--- config.mk ---
export PLATFORM = ihp-sg13g2
export DESIGN_NAME = centroid_frame_ctrl
export DESIGN_NICKNAME = d
export VERILOG_FILES = /design/src/rtl/centroid_frame_ctrl_pkg.sv /design/src/rtl/centroid_frame_ctrl_lost_hysteresis.sv /design/src/rtl/centroid_frame_ctrl.sv
export SDC_FILE = /design/constraint.sdc
export NUM_CORES = 1
export LEC_CHECK = 0
export BUFFER_PORTS_ARGS = -buffer_cell sg13g2_buf_2
export CAP_MARGIN = 20
export CORE_UTILIZATION = 42
export DETAILED_ROUTE_END_ITERATION = 7
export PLACE_DENSITY_LB_ADDON = 0.12
export SYNTH_ARGS = -nofsm -noshare
export SYNTH_HDL_FRONTEND = slang
export SYNTH_SLANG_ARGS = --single-unit
--- constraint.sdc ---
create_clock -name clk -period 1.3 [get_ports clk]
set_input_delay 0.065 -clock clk [delete_from_list [all_inputs] [get_ports clk]]
set_output_delay 0.065 -clock clk [all_outputs]
set_load 0.005 [all_outputs]
--- src/rtl/centroid_frame_ctrl_pkg.sv ---
// Shared state type and sizing helpers for the centroid frame sequencer.
package centroid_pkg;
    typedef enum logic [2:0] {IDLE, FLUSH, STREAM, DRAIN, REPORT} state_t;

    localparam int IMG_W_DEF = 640;
    localparam int IMG_H_DEF = 480;
    localparam int FRAME_PIX = IMG_W_DEF * IMG_H_DEF;
    localparam int CX_W      = $clog2(IMG_W_DEF) + 1;
    localparam int PIXCNT_W  = $clog2(FRAME_PIX) + 1;

    function automatic int cx_width(input int img_w);
        return $clog2(img_w) + 1;
    endfunction

    function automatic int pixcnt_width(input int img_w, input int img_h);
        return $clog2(img_w * img_h) + 1;
    endfunction
endpackage

--- src/rtl/centroid_frame_ctrl_lost_hysteresis.sv ---
// Saturating count of consecutive bad frames; flags track loss at the limit.
module lost_hysteresis #(
    parameter int LOST_LIMIT = 3
) (
    input  logic clk,
    input  logic rst,
    input  logic update,
    input  logic bad,
    output logic track_lost
);
    localparam int CW = $clog2(LOST_LIMIT + 1);
    localparam logic [CW-1:0] LIMIT = CW'(LOST_LIMIT);

    logic [CW-1:0] lost_cnt;
    logic [CW-1:0] cnt_next;

    // NOTE: give every always_comb output a default first so no path infers a latch.
    always_comb begin
        cnt_next = lost_cnt;
        if (!bad)
            cnt_next = '0;
        else if (lost_cnt != LIMIT)
            cnt_next = lost_cnt + 1'b1;
    end

    always_ff @(posedge clk) begin
        if (!rst) begin
            lost_cnt   <= '0;
            track_lost <= 1'b0;
        end else if (update) begin
            lost_cnt   <= cnt_next;
            track_lost <= (cnt_next == LIMIT);
        end
    end
endmodule

--- src/rtl/centroid_frame_ctrl.sv ---
// Frame sequencer: flush, admit one frame of pixels, await the centroid with a
// timeout, then publish one hysteresis-filtered result per frame.
module centroid_frame_ctrl
    import centroid_pkg::*;
#(
    parameter int IMG_W       = 640,
    parameter int IMG_H       = 480,
    parameter int FLUSH_CYC   = 4,
    parameter int TIMEOUT_CYC = 4096,
    parameter int LOST_LIMIT  = 3
) (
    input  logic                   clk,
    input  logic                   rst,
    input  logic                   start,
    input  logic                   continuous,
    input  logic                   src_valid,
    input  logic [11:0]            src_data,
    output logic                   src_ready,
    output logic [11:0]            pipe_data,
    output logic                   pipe_valid,
    output logic                   pipe_flush,
    input  logic [$clog2(IMG_W):0] cen_x,
    input  logic                   cen_valid,
    input  logic                   cen_lost,
    output logic [$clog2(IMG_W):0] result_x,
    output logic                   result_valid,
    output logic                   track_lost,
    output logic                   timeout_err,
    output logic                   busy,
    output logic [15:0]            frame_cnt
);
    localparam int XW      = cx_width(IMG_W);
    localparam int PCW     = pixcnt_width(IMG_W, IMG_H);
    localparam int FLW     = $clog2(FLUSH_CYC + 1);
    localparam int TOW     = $clog2(TIMEOUT_CYC + 1);
    localparam logic [PCW-1:0] FRAME_LAST = PCW'(IMG_W * IMG_H);
    localparam logic [FLW-1:0] FL_LAST    = FLW'(FLUSH_CYC - 1);
    localparam logic [TOW-1:0] TO_LAST    = TOW'(TIMEOUT_CYC - 1);

    state_t         state;
    logic [PCW-1:0] pix_cnt;
    logic [FLW-1:0] flush_cnt;
    logic [TOW-1:0] drain_cnt;
    logic [XW-1:0]  cap_x;
    logic           cap_lost;
    logic           got;

    logic xfer, sample_cen, frame_done, frame_bad;

    assign src_ready  = (state == STREAM) && (pix_cnt < FRAME_LAST);
    assign busy       = (state != IDLE);
    assign xfer       = src_valid & src_ready;
    // Centroid values seen before the frame streams belong to the previous frame.
    assign sample_cen = cen_valid && ((state == STREAM) || (state == DRAIN));
    assign frame_done = (state == DRAIN) && (got || (drain_cnt == TO_LAST));
    assign frame_bad  = !got || cap_lost;

    // NOTE: sequential state uses non-blocking assignments so every register
    // samples pre-edge values regardless of statement order.
    always_ff @(posedge clk) begin
        if (!rst) begin
            state        <= IDLE;
            pix_cnt      <= '0;
            flush_cnt    <= '0;
            drain_cnt    <= '0;
            cap_x        <= '0;
            cap_lost     <= 1'b0;
            got          <= 1'b0;
            pipe_data    <= '0;
            pipe_valid   <= 1'b0;
            pipe_flush   <= 1'b0;
            result_x     <= '0;
            result_valid <= 1'b0;
            timeout_err  <= 1'b0;
            frame_cnt    <= '0;
        end else begin
            pipe_valid   <= xfer;
            result_valid <= 1'b0;
            if (xfer)
                pipe_data <= src_data;
            if (sample_cen) begin
                cap_x    <= cen_x;
                cap_lost <= cen_lost;
                got      <= 1'b1;
            end

            case (state)
                IDLE: begin
                    if (start || continuous) begin
                        state      <= FLUSH;
                        pipe_flush <= 1'b1;
                        flush_cnt  <= '0;
                        if (start)
                            timeout_err <= 1'b0;
                    end
                end
                FLUSH: begin
                    pix_cnt  <= '0;
                    got      <= 1'b0;
                    cap_lost <= 1'b0;
                    if (flush_cnt == FL_LAST) begin
                        state      <= STREAM;
                        pipe_flush <= 1'b0;
                    end else begin
                        flush_cnt <= flush_cnt + 1'b1;
                    end
                end
                STREAM: begin
                    if (xfer)
                        pix_cnt <= pix_cnt + 1'b1;
                    if (pix_cnt == FRAME_LAST) begin
                        state     <= DRAIN;
                        drain_cnt <= '0;
                    end
                end
                DRAIN: begin
                    if (frame_done) begin
                        state        <= REPORT;
                        result_valid <= 1'b1;
                        frame_cnt    <= frame_cnt + 16'd1;
                        if (!frame_bad)
                            result_x <= cap_x;
                        if (!got)
                            timeout_err <= 1'b1;
                    end else begin
                        drain_cnt <= drain_cnt + 1'b1;
                    end
                end
                REPORT: begin
                    if (continuous) begin
                        state      <= FLUSH;
                        pipe_flush <= 1'b1;
                        flush_cnt  <= '0;
                    end else begin
                        state <= IDLE;
                    end
                end
                default: state <= IDLE;
            endcase
        end
    end

    lost_hysteresis #(
        .LOST_LIMIT(LOST_LIMIT)
    ) u_lost_hysteresis (
        .clk       (clk),
        .rst       (rst),
        .update    (frame_done),
        .bad       (frame_bad),
        .track_lost(track_lost)
    );
endmodule

# After elaboration in Yosys (flattened, before gate mapping)
# Index checks and enable logic that the tools add are counted.
[classes]
addsub = 5
multipliers = 0
div = 0
n_lt_le_gt_ge = 1
n_eq_ne = 19
shifts = 0
mux = 27
bitwise_logic = 3
reduce_logical = 24
[ops]
columns = ["cell", "n"]
rows = [
  ["one-hot mux 20 bit (2 select lines)", 1],
  ["2-to-1 mux 13 bit", 2],
  ["one-hot mux 13 bit (2 select lines)", 1],
  ["2-to-1 mux 3 bit", 7],
  ["adder 20 x 1 -> 20 bit (second input constant)", 1],
  ["equality test 20 x 19 -> 1 bit (second input constant)", 1],
  ["< comparator 20 x 19 -> 1 bit (second input constant)", 1],
  ["2-to-1 mux 20 bit", 1],
  ["!= test 2 bit (second input constant)", 10],
  ["adder 16 x 1 -> 16 bit (second input constant)", 1],
  ["one-hot mux 3 bit (5 select lines)", 1],
  ["adder 13 x 1 -> 13 bit (second input constant)", 1],
  ["equality test 13 x 12 -> 1 bit (second input constant)", 1],
  ["AND reduction 4 bit", 3],
  ["equality test 3 x 2 -> 1 bit (second input constant)", 3],
  ["2-to-1 mux 1 bit", 9],
  ["one-hot mux 3 bit (3 select lines)", 1],
  ["AND reduction 2 bit", 3],
  ["AND reduction 3 bit", 2],
  ["nonzero test 2 bit", 3],
  ["nonzero test 3 bit", 2],
  ["AND reduction 5 bit", 1],
  ["logical OR 1 bit", 4],
  ["2-to-1 mux 2 bit", 2],
  ["14 further kinds", 17],
]
[totals]
ff_bits = 98
latchBits = 0
ram_bits = 0
rom_bits = 0
in_bits = 30
output_inout_bits = 46
wordCells = 95
memories = 0

# Longest topological paths before layout
# Gate-level depths: netlist (run 1).
[logic_depth]
word_depth = 5
mapped_depth = 9
mapped_depth_nobuf = 5

# Hierarchy
# From an unflattened synthesis (run 1), not the netlist that was laid out.
[unflattened]
hier_cells = 589
area_unflattened_um2 = 9636.2
[by_module_without_submodules]
columns = ["module", "n_inst", "cells_each", "area_per_inst_um2", "seq_area_each_um2"]
rows = [
  ["centroid_frame_ctrl", 1, 573, 9385.8, 4653.9],
  ["lost_hysteresis", 1, 16, 250.4, 147.0],
]

# Worst setup path after synthesis (run 1)
# Ideal clock, no wire load.
[synth_path]
path_kind = "register -> register"
start = "reg pix_cnt[1]"
end = "reg pix_cnt[17]"
setup_ns = 0.118
arrival_ns = 1.112
required_ns = 1.182
path_slack_ns = 0.070
path_stages_with_launch = 9
n_path_buf = 3
synth_period_minus_slack_ns = 1.230
path_cell_list = "dfrbpq_1 > buf_8 > and4_1 > buf_2 > and4_1 > buf_2 > and2_2 > nand4_1 > mux2_1"
[synth_via]
elab_chain_len = 5
elab_cells_between_ends = 8
cone_classes = "add/sub: 1; order compare: 1; eq/ne: 1; mux: 2; bitwise: 1; reduce/logical: 2"
[synth_lines]
columns = ["item", "line_no", "source"]
rows = [
  ["from (decl)", "centroid_frame_ctrl.sv:41", "logic [PCW-1:0] pix_cnt;"],
  ["from (signal assigned)", "centroid_frame_ctrl.sv:110", "pix_cnt <= pix_cnt + 1'b1;"],
  ["< comparator 20 x 19 -> 1 bit", "centroid_frame_ctrl.sv:50", "assign src_ready = (state == STREAM) && (pix_cnt < FRAME_LAST);"],
  ["logical AND 1 bit", "centroid_frame_ctrl.sv:50", ""],
  ["AND 1 bit", "centroid_frame_ctrl.sv:52", "assign xfer = src_valid & src_ready;"],
  ["!= test 2 bit (no source line)", "n/a", ""],
  ["AND reduction 2 bit (no source line)", "n/a", ""],
]
# Several ways; a longest one is shown, not always the timed one. The select of a mux whose other input is x is not followed.
# A chain may end at the register's enable or synchronous reset.

# Worst setup path after layout (run 1)
[layout_path]
start = "reg drain_cnt[3]"
end = "reg frame_cnt[6]"
[layout_via]
elab_chain_len = 4
[layout_lines]
columns = ["item", "line_no", "source"]
rows = [
  ["from (decl)", "centroid_frame_ctrl.sv:43", "logic [TOW-1:0] drain_cnt;"],
  ["from (signal assigned)", "centroid_frame_ctrl.sv:126", "drain_cnt <= drain_cnt + 1'b1;"],
  ["equality test 13 x 12 -> 1 bit", "centroid_frame_ctrl.sv:55", "assign frame_done = (state == DRAIN) && (got || (drain_cnt == TO_LAST));"],
  ["logical OR 1 bit", "centroid_frame_ctrl.sv:55", ""],
  ["logical AND 1 bit", "centroid_frame_ctrl.sv:55", ""],
  ["AND reduction 2 bit (no source line)", "n/a", ""],
  ["to (signal assigned)", "centroid_frame_ctrl.sv:120", "frame_cnt <= frame_cnt + 16'd1;"],
  ["to (decl)", "centroid_frame_ctrl.sv:30", "output logic [15:0] frame_cnt"],
]
# No other way between the ends.

==> results.yml, run 1 <==
outcome:
  status: "complete, but fails checks"
  violations: "fanout limit"
clock_tree:
  clk_latency_ns: 0.30
  clock_path_buffers: 2
  cts_root_buf: "buf_8"
  path_clk_slew_ns: 0.03
  htree_levels: 4
  cts_tree: "built"
  clock-sinks: 98
  numCtsBuffers: 17
placed_design:
  dpl.hpwl_mm: 14.3
  port_buffers: 75
  gp_congestion: 0.543
  post-place-ws_ns: -0.0164
die:
  die_h_um: 186
  taps: 0
  core_mm2: 0.0221
  die_x_um: 186
  row_count: 39
  ios: 76
  die_area_mm2: 0.0345
  initial_core_util: 0.431
route:
  drtAntennaViolNets: 0
  vias: 4849
  first_iter_violations: 275
  wire_per_inst_um: 21.6
  routed_wl_mm: 19.0
  vias_per_cell: 5.52
  dr.pass1.iters: 4
  drc: 0
critical_path:
  worstSetupEndpointType: "flip-flop"
  crit_arrival_ns: 1.44
  cp.required_ns: 1.47
  rrSetupSlack_ns: 0.03
  worstSetupStartpointType: "flip-flop"
  worst-path-max-fanout: 8
  r2r-end: "frame_cnt[6]$_SDFFE_PN0P_"
  criticalPathCategory: "reg2reg"
  timing.rr.start: "drain_cnt[3]$_SDFFE_PN0P_"
  r2r_cells: 9
timing:
  period_share: 0.979
  slew_violations: 0
  rsz0062_at_grt: "yes"
  setup_viol: 0
  finalHoldViolCount: 0
  fin_ws_ns: 0.0276
  fmax_ghz: 0.786
  drv_fanout: 1
  period_needed_ns: 1.27
  tightest_slew_ns: 0.267
  skew_ns: 0.00765
  maxSlewHeadroom: 0.893
logic_synthesis:
  netlist.area_leader.share: 0.503
  synthCells: 596
  synth.avg_cell_area_um2: 16.0
  synth.distinct_cells: 35
  synth_top_area_cell: "dfrbpq_1"
  synthFlopType: "dfrbpq_1"
  seq_area_frac_synth: 0.503
  yosysMostFrequentCell: "dfrbpq_1"
  ys_top_cells_by_area: "dfrbpq_1 50%, a21oi_1 6.8%, nand2_1 6.0%"
  ys_top_cells_by_count: "98 x dfrbpq_1, 79 x nand2_1, 72 x a21oi_1"
  syn_area_mm2: 0.00955
  ys_ff_latch: 98
  ys_warn_count: 1
cells_and_area:
  area_growth_pct: 32.1
  utilization: 0.570
  nets: 896
  nFillCells: 1208
  num_antenna_cells: 0
  layout-drive-gt1-share: 0.157
global_routing:
  grt-ovfl-total: 0
  grt_max_degree: 17
  antenna_found_initial: 0
  grt_pass1_vias: 5019
  grt.total_usage: 0.0758
  grt_pass1_wl_mm: 30.8
power:
  leakagePower_nw: 667
  p_total_mw: 7.15
  ir_drop_v: 0.00534
  cellPowerDensity_mw_per_mm2: 567
min_path:
  min_delay_path_depth: 3
  hold_class: "in2reg"
  hold_end: "flush_cnt[0]$_SDFFE_PN0P_"
  hp-start: "rst"
job:
  drv_cap: 0
-- critical path, stage by stage, from the launching register on --
cell and delay (ns):
dfrbpq_1 0.18, nand4_1 0.14, buf_1 0.10, buf_2 0.08, nor3_2 0.08, a22oi_1 0.14, buf_8 0.12, buf_4 0.09
or3_1 0.15, a21oi_1 0.07
-- area by class of cell --
| type | instances | area [µm²] | share of cell area |
|---|---|---|---|
| Clock inverter | 14 | 76.2 | 0.00604 |
| Inverter | 27 | 147 | 0.0117 |
| Sequential cell | 98 | 4810 | 0.381 |
| Multi-Input combinational cell | 417 | 4070 | 0.323 |
| Tie cell | 98 | 711 | 0.0564 |
| Timing Repair Buffer | 207 | 2050 | 0.163 |
| Clock buffer | 17 | 749 | 0.0594 |
-- sequential cells by signal (all words and copies together) (netlist names), 2 cells and up --
register and count:
pix_cnt 20, result_x 11, flush_cnt 3, u_lost_hysteresis.lost_cnt 2
pipe_data 12, cap_x 11, state 3, drain_cnt 13
frame_cnt 16
-- report_power, final --
group	internal [mW]	total (mW)	switching, mW
clock	1.87	2.82	0.942
combinational	0.103	0.236	0.133
sequential	4.09	4.10	0.00622
-- stage by stage --
step / std cells / TNS (ns) / area (µm²) / hold slack [ns]
CTS: 871 / 0 / 12400 / 0.0514
finish: 878 / 0 / 12600 / 0.0634
global route: 878 / -0.0720 / 12600 / 0.0716
global placement: 811 / -0.00957 / 11200 / 0.236
detailed placement: 811 / -0.0829 / 11200 / 0.241
floorplan: 693 / 0 / 10300 / 0.151
-- layer usage --
metal / wire length, µm / track usage / share of wire
Metal2: 10400 / 0.193 / 0.55
Metal3: 8150 / 0.118 / 0.43
Metal4: 406 / 0 / 0.021
Metal5: 16 / 0 / 0.00084
-- repair_timing --
item / CTS / global route
resized for setup: 0 / 25
hold endpoints to repair: 25 / 0
setup buffers: 3 / 7
hold buffers: 26 / 0
pin swaps: 2 / 13
setup endpoints to repair: 11 / 62
-- worst max-delay path by stage --
stage,startpoint,depth (start not counted),slack [ns],end
after global routing,drain_cnt[1]$_SDFFE_PN0P_,9,-0.02,frame_cnt[6]$_SDFFE_PN0P_
after CTS,state[1]$_SDFFE_PN0P_,8,0.002,frame_cnt[6]$_SDFFE_PN0P_
after detailed placement,drain_cnt[3]$_SDFFE_PN0P_,8,-0.02,frame_cnt[6]$_SDFFE_PN0P_
after global placement,drain_cnt[3]$_SDFFE_PN0P_,8,-0.003,frame_cnt[4]$_SDFFE_PN0P_
after floorplan,pix_cnt[1]$_SDFFE_PN0P_,8,0.07,pix_cnt[17]$_SDFFE_PN0P_
final,drain_cnt[3]$_SDFFE_PN0P_,9,0.03,frame_cnt[6]$_SDFFE_PN0P_
-- layout by cell type (no fill, tap or decap), drive strengths merged --
master and count:
buf 198, tiehi 98, dfrbpq 98, nand2 79, a21oi 77, o21ai 47
inv 41, nor2 37, nand3 31, dlygate4sd3 26, nand4 21, and2 18
or3 15, mux2 13, nor3 13, nand2b 10, a221oi 9, and4 7
nand3b 7, nor4 7, and3 6, nor2b 6, a21o 5, a22oi 4
or4 3, or2 1, xnor2 1
-- logic make-up after synthesis --
family,Yosys count,share of synthesized area
mux,13,0.0247
compound gates,142,0.146
xor+xnor,1,0.00152
other cells,1,0.000760
buf+inv,80,0.0741
flops,98,0.503
simple gates,261,0.251
Note: power is estimated with default switching activity, not from simulation.
==> inputs of run 2 (changes only) <==
--- a/config.mk
+++ b/config.mk
@@ -5,9 +5,11 @@
 export SDC_FILE = /design/constraint.sdc
 export NUM_CORES = 1
 export LEC_CHECK = 0
+export ABC_CLOCK_PERIOD_IN_PS = 1300
 export BUFFER_PORTS_ARGS = -buffer_cell sg13g2_buf_2
 export CAP_MARGIN = 20
 export CORE_UTILIZATION = 42
+export CTS_BUF_LIST = sg13g2_buf_16
 export DETAILED_ROUTE_END_ITERATION = 7
 export PLACE_DENSITY_LB_ADDON = 0.12
 export SYNTH_ARGS = -nofsm -noshare
==> run 2 against run 1 <==
Net effect: the flow still finishes with violations (fanout limit); utilization shrank 1.9 points; clock power is 2% higher; fmax increased by 2.6%; worst hold slack got worse by 0.041 ns; critical path type unchanged; combinational power fell by 21%; flip-flop and latch count unchanged; cell area fell by 3.3%; largest cell class unchanged.
==> results.yml, run 2 (same netlist as run 1, synthesis figures left out) <==
placed_design:
  post-place-ws_ns: -0.0164
  dpl.hpwl_mm: 14.3
  dp_cells: 811
  port_buffers: 75
  gp_congestion: 0.543
  placed_area_mm2: 0.0112
clock_tree:
  clock-sinks: 98
  clk_latency_ns: 0.22
  cts_tree: "built"
  clock_path_buffers: 2
  cts_root_buf: "buf_16"
  path_clk_slew_ns: 0.03
  cts_hold_buf: 0
  numCtsBuffers: 17
  htree_levels: 4
critical_path:
  worstSetupEndpointType: "flip-flop"
  crit_buf_inv: 3
  worst_path_max_delay_cell: "dfrbpq_1"
  criticalPathCategory: "reg2reg"
  timing.rr.start: "state[2]$_SDFFE_PN0P_"
  cp.required_ns: 1.39
  worstSetupStartpointType: "flip-flop"
  crit_top_cell: "buf_4"
  crit_arrival_ns: 1.33
  worst-path-max-fanout: 8
  cp_top_family: "simple AND/OR/NAND/NOR gates"
  crit_start: "state[2]$_SDFFE_PN0P_"
  cpPeakStageDelay_ns: 0.18
  worstPathCellList: "buf_2 > nand2b_1 > nor4_2 > a22oi_1 > buf_4 > buf_4 > or3_1 > a21oi_2"
route:
  routed_wl_mm: 18.5
  first_iter_violations: 262
  wire_per_inst_um: 21.8
  metal3_length_mm: 8.18
  dr.pass1.iters: 4
  drt-metal2-wl_mm: 10.1
  vias_per_cell: 5.54
  drc: 0
  vias: 4720
  drtAntennaViolNets: 0
  wl_metal4_um: 284
  routed.top_layer: "Metal4"
timing:
  period_needed_ns: 1.24
  fin_hold_ws_ns: 0.0224
  slew_violations: 0
  setup_tns_ns: 0
  maxSlewHeadroom: 0.894
  setup_viol: 0
  skew_ns: 0.00613
  tightest_slew_ns: 0.267
  drv_fanout: 1
  fin_ws_ns: 0.0601
  finalHoldViolCount: 0
  fmax_ghz: 0.806
  period_share: 0.954
job:
  drv_cap: 0
cells_and_area:
  finalNonFillerCells: 852
  utilization: 0.551
  regMostFlops: "pix_cnt"
  final_cell_mix: "98 x tiehi, 97 x dfrbpq_1, 94 x buf_2"
  num_antenna_cells: 0
  area_growth_pct: 27.7
  nets: 870
  layout_commonest_cell: "tiehi"
  largest_reg_flops: 20
  final_area_mm2: 0.0122
  layout-drive-gt1-share: 0.164
  reg_top3: "pix_cnt: 20 flops, frame_cnt: 16 flops, drain_cnt: 13 flops"
power:
  leakagePower_nw: 683
  p_total_mw: 7.16
  cellPowerDensity_mw_per_mm2: 587
  ir_drop_v: 0.00507
die:
  die_area_mm2: 0.0345
  initial_core_util: 0.431
  die_h_um: 186
  taps: 0
  die_x_um: 186
  ios: 76
  core_mm2: 0.0221
  row_count: 39
min_path:
  hold_class: "in2reg"
  hp-start: "cen_x[2]"
outcome:
  violations: "fanout limit"
  status: "complete, but fails checks"
global_routing:
  grt_pass1_vias: 4898
  grt.total_usage: 0.0741
  antenna_found_initial: 0
  grt_max_degree: 17
  grt-ovfl-total: 0
  grt_pass1_wl_mm: 30.0
[run 2: what timing repair did]
| item | CTS | global route |
|---|---|---|
| pin swaps | 2 | 9 |
| setup endpoints to repair | 14 | 61 |
| hold endpoints to repair | 0 | 0 |
| resized for setup | 1 | 23 |
| setup buffers | 3 | 7 |
[run 2: worst register-to-register path: cells and delay by family (launching register included)]
kind,cells,stage delay (ns)
buffers and inverters,3,0.33
DFF,1,0.18
AOI/OAI and AO/OA,2,0.19
and+or+nand+nor,3,0.42
[run 2: cell type report]
cell class              instances  area, µm²
fillers                      1244       9960
multi-input cells             417       4080
flip-flops and latches         98       4800
inverters                      27        147
clock inverters                14       76.2
tie cells                      98        711
repair buffers                181       1610
clock buffers                  17        771
[run 2: worst paths after layout]
| path | endpoint | slack, ns | cells after the start |
|---|---|---|---|
| worst min-delay path | cap_x[2]$_SDFFE_PN0P_ | 0.02 | 3 |
| worst min register to register | flush_cnt[2]$_SDFFE_PN0P_ | 0.27 | 2 |
| worst max register to register | frame_cnt[10]$_SDFFE_PN0P_ | 0.06 | 8 |
| worst max-delay path | frame_cnt[10]$_SDFFE_PN0P_ | 0.06 | 8 |
[run 2: report_power, final]
group,internal (mW),total (mW),switching (mW)
Combinational,0.0616,0.187,0.125
Clock,1.92,2.87,0.946
Sequential,4.10,4.10,0.00616
Total,6.08,7.16,1.08
[run 2: per-layer routing]
layer | track usage | vias to the layer above
Metal5 | 0 | -
Metal3 | 0.117 | 70
Metal2 | 0.186 | 2088
Metal1 | - | 2562
Metal4 | 0 | 0
==> inputs of run 3 (changes only) <==
--- a/config.mk
+++ b/config.mk
@@ -5,7 +5,7 @@
 export SDC_FILE = /design/constraint.sdc
 export NUM_CORES = 1
 export LEC_CHECK = 0
-export ABC_CLOCK_PERIOD_IN_PS = 1300
+export ABC_CLOCK_PERIOD_IN_PS = 1050
 export BUFFER_PORTS_ARGS = -buffer_cell sg13g2_buf_2
 export CAP_MARGIN = 20
 export CORE_UTILIZATION = 42
==> constraint.sdc (replaced) <==
create_clock -name clk -period 1.05 [get_ports clk]
set_input_delay 0.0525 -clock clk [delete_from_list [all_inputs] [get_ports clk]]
set_output_delay 0.0525 -clock clk [all_outputs]
set_load 0.005 [all_outputs]
==> run 3 against run 2 <==
Net effect: the run ends with fanout limit, setup timing unresolved; flip-flop and latch count did not move; non-clock buffer count increased by 107; combinational power increased by 64%; largest power group unchanged; critical path type unchanged; largest cell class unchanged; sequential power increased by 24%; critical path depth stayed put; worst hold slack lost 0.0058 ns; utilization rose by 7.8 points.
==> results.yml, run 3 (same netlist as run 1, synthesis figures left out) <==
timing:
  period_needed_ns: 1.23
  maxSlewHeadroom: 0.907
  slew_violations: 0
  setup_viol: 68
  fin_ws_ns: -0.180
  finalHoldViolCount: 0
  skew_ns: 0.00397
  period_share: 1.17
  tightest_slew_ns: 0.233
  fin_hold_ws_ns: 0.0166
  rsz0062_at_grt: "yes"
  drv_fanout: 1
  fmax_ghz: 0.813
die:
  initial_core_util: 0.431
  ios: 76
  taps: 0
  die_area_mm2: 0.0345
  die_x_um: 186
  die_h_um: 186
  row_count: 39
  core_mm2: 0.0221
cells_and_area:
  utilization: 0.629
  num_antenna_cells: 0
  reg_top3: "pix_cnt: 20 flops, frame_cnt: 16 flops, drain_cnt: 13 flops"
  regMostFlops: "pix_cnt"
  final_cell_mix: "125 x buf_1, 111 x buf_2, 98 x tiehi"
  nFillCells: 1144
  largest_reg_flops: 20
  nets: 977
  layout-drive-gt1-share: 0.254
  layout_commonest_cell: "buf_1"
  area_growth_pct: 45.8
clock_tree:
  cts_root_buf: "buf_16"
  htree_levels: 4
  numCtsBuffers: 17
  clock-sinks: 98
  path_clk_slew_ns: 0.03
  clock_path_buffers: 2
  cts_tree: "built"
  clk_latency_ns: 0.22
critical_path:
  cp.required_ns: 1.14
  crit_arrival_ns: 1.32
  rrSetupSlack_ns: -0.18
  cpPeakStageDelay_ns: 0.19
  r2r_cells: 8
  cp_top_family: "simple AND/OR/NAND/NOR gates"
  crit_buf_inv: 3
  worstSetupEndpointType: "flip-flop"
  worst_path_max_delay_cell: "nand4_1"
  timing.rr.start: "drain_cnt[3]$_SDFFE_PN0P_"
  worstSetupStartpointType: "flip-flop"
  r2r-end: "frame_cnt[7]$_SDFFE_PN0P_"
  worstPathCellList: "nand4_1 > buf_2 > nor3_2 > a22oi_1 > buf_4 > buf_8 > or4_1 > a21oi_1"
  worst-path-max-fanout: 8
  criticalPathCategory: "reg2reg"
route:
  drt-metal2-wl_mm: 11.8
  dr.pass1.iters: 4
  drtAntennaViolNets: 0
  vias: 5156
  vias_per_cell: 5.38
  drc: 0
  wl_metal4_um: 502
  first_iter_violations: 337
  wire_per_inst_um: 21.3
  metal3_length_mm: 8.14
  routed_wl_mm: 20.4
placed_design:
  port_buffers: 75
  gp_congestion: 0.541
  dpl.hpwl_mm: 15.0
  post-place-ws_ns: -0.177
global_routing:
  grt.total_usage: 0.0807
  grt_pass1_wl_mm: 32.7
  grt_max_degree: 17
  grt-ovfl-total: 0
  grt_pass1_vias: 5248
  antenna_found_initial: 0
outcome:
  status: "complete, but fails checks"
  violations: "fanout limit, setup timing"
min_path:
  min_delay_path_depth: 3
  hold_end: "cap_x[1]$_SDFFE_PN0P_"
  hp-start: "cen_x[1]"
  hold_class: "in2reg"
power:
  leakagePower_nw: 608
  cellPowerDensity_mw_per_mm2: 640
  p_total_mw: 8.91
  ir_drop_v: 0.0205
job:
  drv_cap: 0
==> run 3: timing repair <==
item                                    in CTS  in global routing
endpoints found under the setup margin      94                 94
setup buffers                               28                 12
gates resized for setup                     82                 49
pin swaps                                   42                 42
endpoints found under the hold margin       17                  0
hold buffers                                17                  0
cloned                                       0                  0
==> run 3: worst max-delay path by stage <==
stage                                    from                    endpoint  slack (ns)  depth (start not counted)
floorplan           drain_cnt[0]$_SDFFE_PN0P_   drain_cnt[6]$_SDFFE_PN0P_       -0.16                          9
global placement    drain_cnt[3]$_SDFFE_PN0P_  frame_cnt[15]$_SDFFE_PN0P_       -0.16                          8
detailed placement  drain_cnt[3]$_SDFFE_PN0P_   frame_cnt[5]$_SDFFE_PN0P_       -0.18                          8
CTS                 drain_cnt[0]$_SDFFE_PN0P_   frame_cnt[7]$_SDFFE_PN0P_       -0.17                          8
global route        drain_cnt[2]$_SDFFE_PN0P_   frame_cnt[5]$_SDFFE_PN0P_       -0.27                          8
finish              drain_cnt[3]$_SDFFE_PN0P_   frame_cnt[7]$_SDFFE_PN0P_       -0.18                          8
==> run 3: power by group <==
group / total (mW) / internal (mW) / switching [mW]
Combinational: 0.307 / 0.133 / 0.173
Sequential: 5.08 / 5.07 / 0.00920
Clock: 3.52 / 2.38 / 1.15
Total: 8.91 / 7.58 / 1.33
==> run 3: through the flow <==
step | instance area, µm² | setup TNS (ns) | cells
2_1_floorplan | 10300 | -3.98 | 693
3_3_place_gp | 11800 | -7.66 | 876
3_5_place_dp | 11800 | -9.52 | 876
4_1_cts | 13600 | -6.16 | 950
5_1_grt | 13900 | -12.90 | 959
6_report | 13900 | -7.33 | 959
==> run 3: routing by layer <==
layer   vias up  global-route usage  share of wire
Metal1     2773                   -              -
Metal2     2279               0.214           0.58
Metal3      104               0.118           0.40
Metal4        0            0.000651          0.025
Metal5        -                   0              0
==> run 3: layout make-up <==
type                    count  area (µm²)  share of cell area
flip-flops and latches     98        4820               0.346
multi-input cells         417        4330               0.311
repair buffers            288        3080               0.221
inverters                  27         147              0.0106
clock inverters            14        76.2             0.00547
clock buffers              17         771              0.0554
tie cells                  98         711              0.0511
==> run 3: worst min-delay path: cells and delay by family <==
family,cells,cell delay (ns)
buffers and inverters,1,0.06
AND/OR/NAND/NOR,1,0.04
AO/OA/AOI/OAI,1,0.05
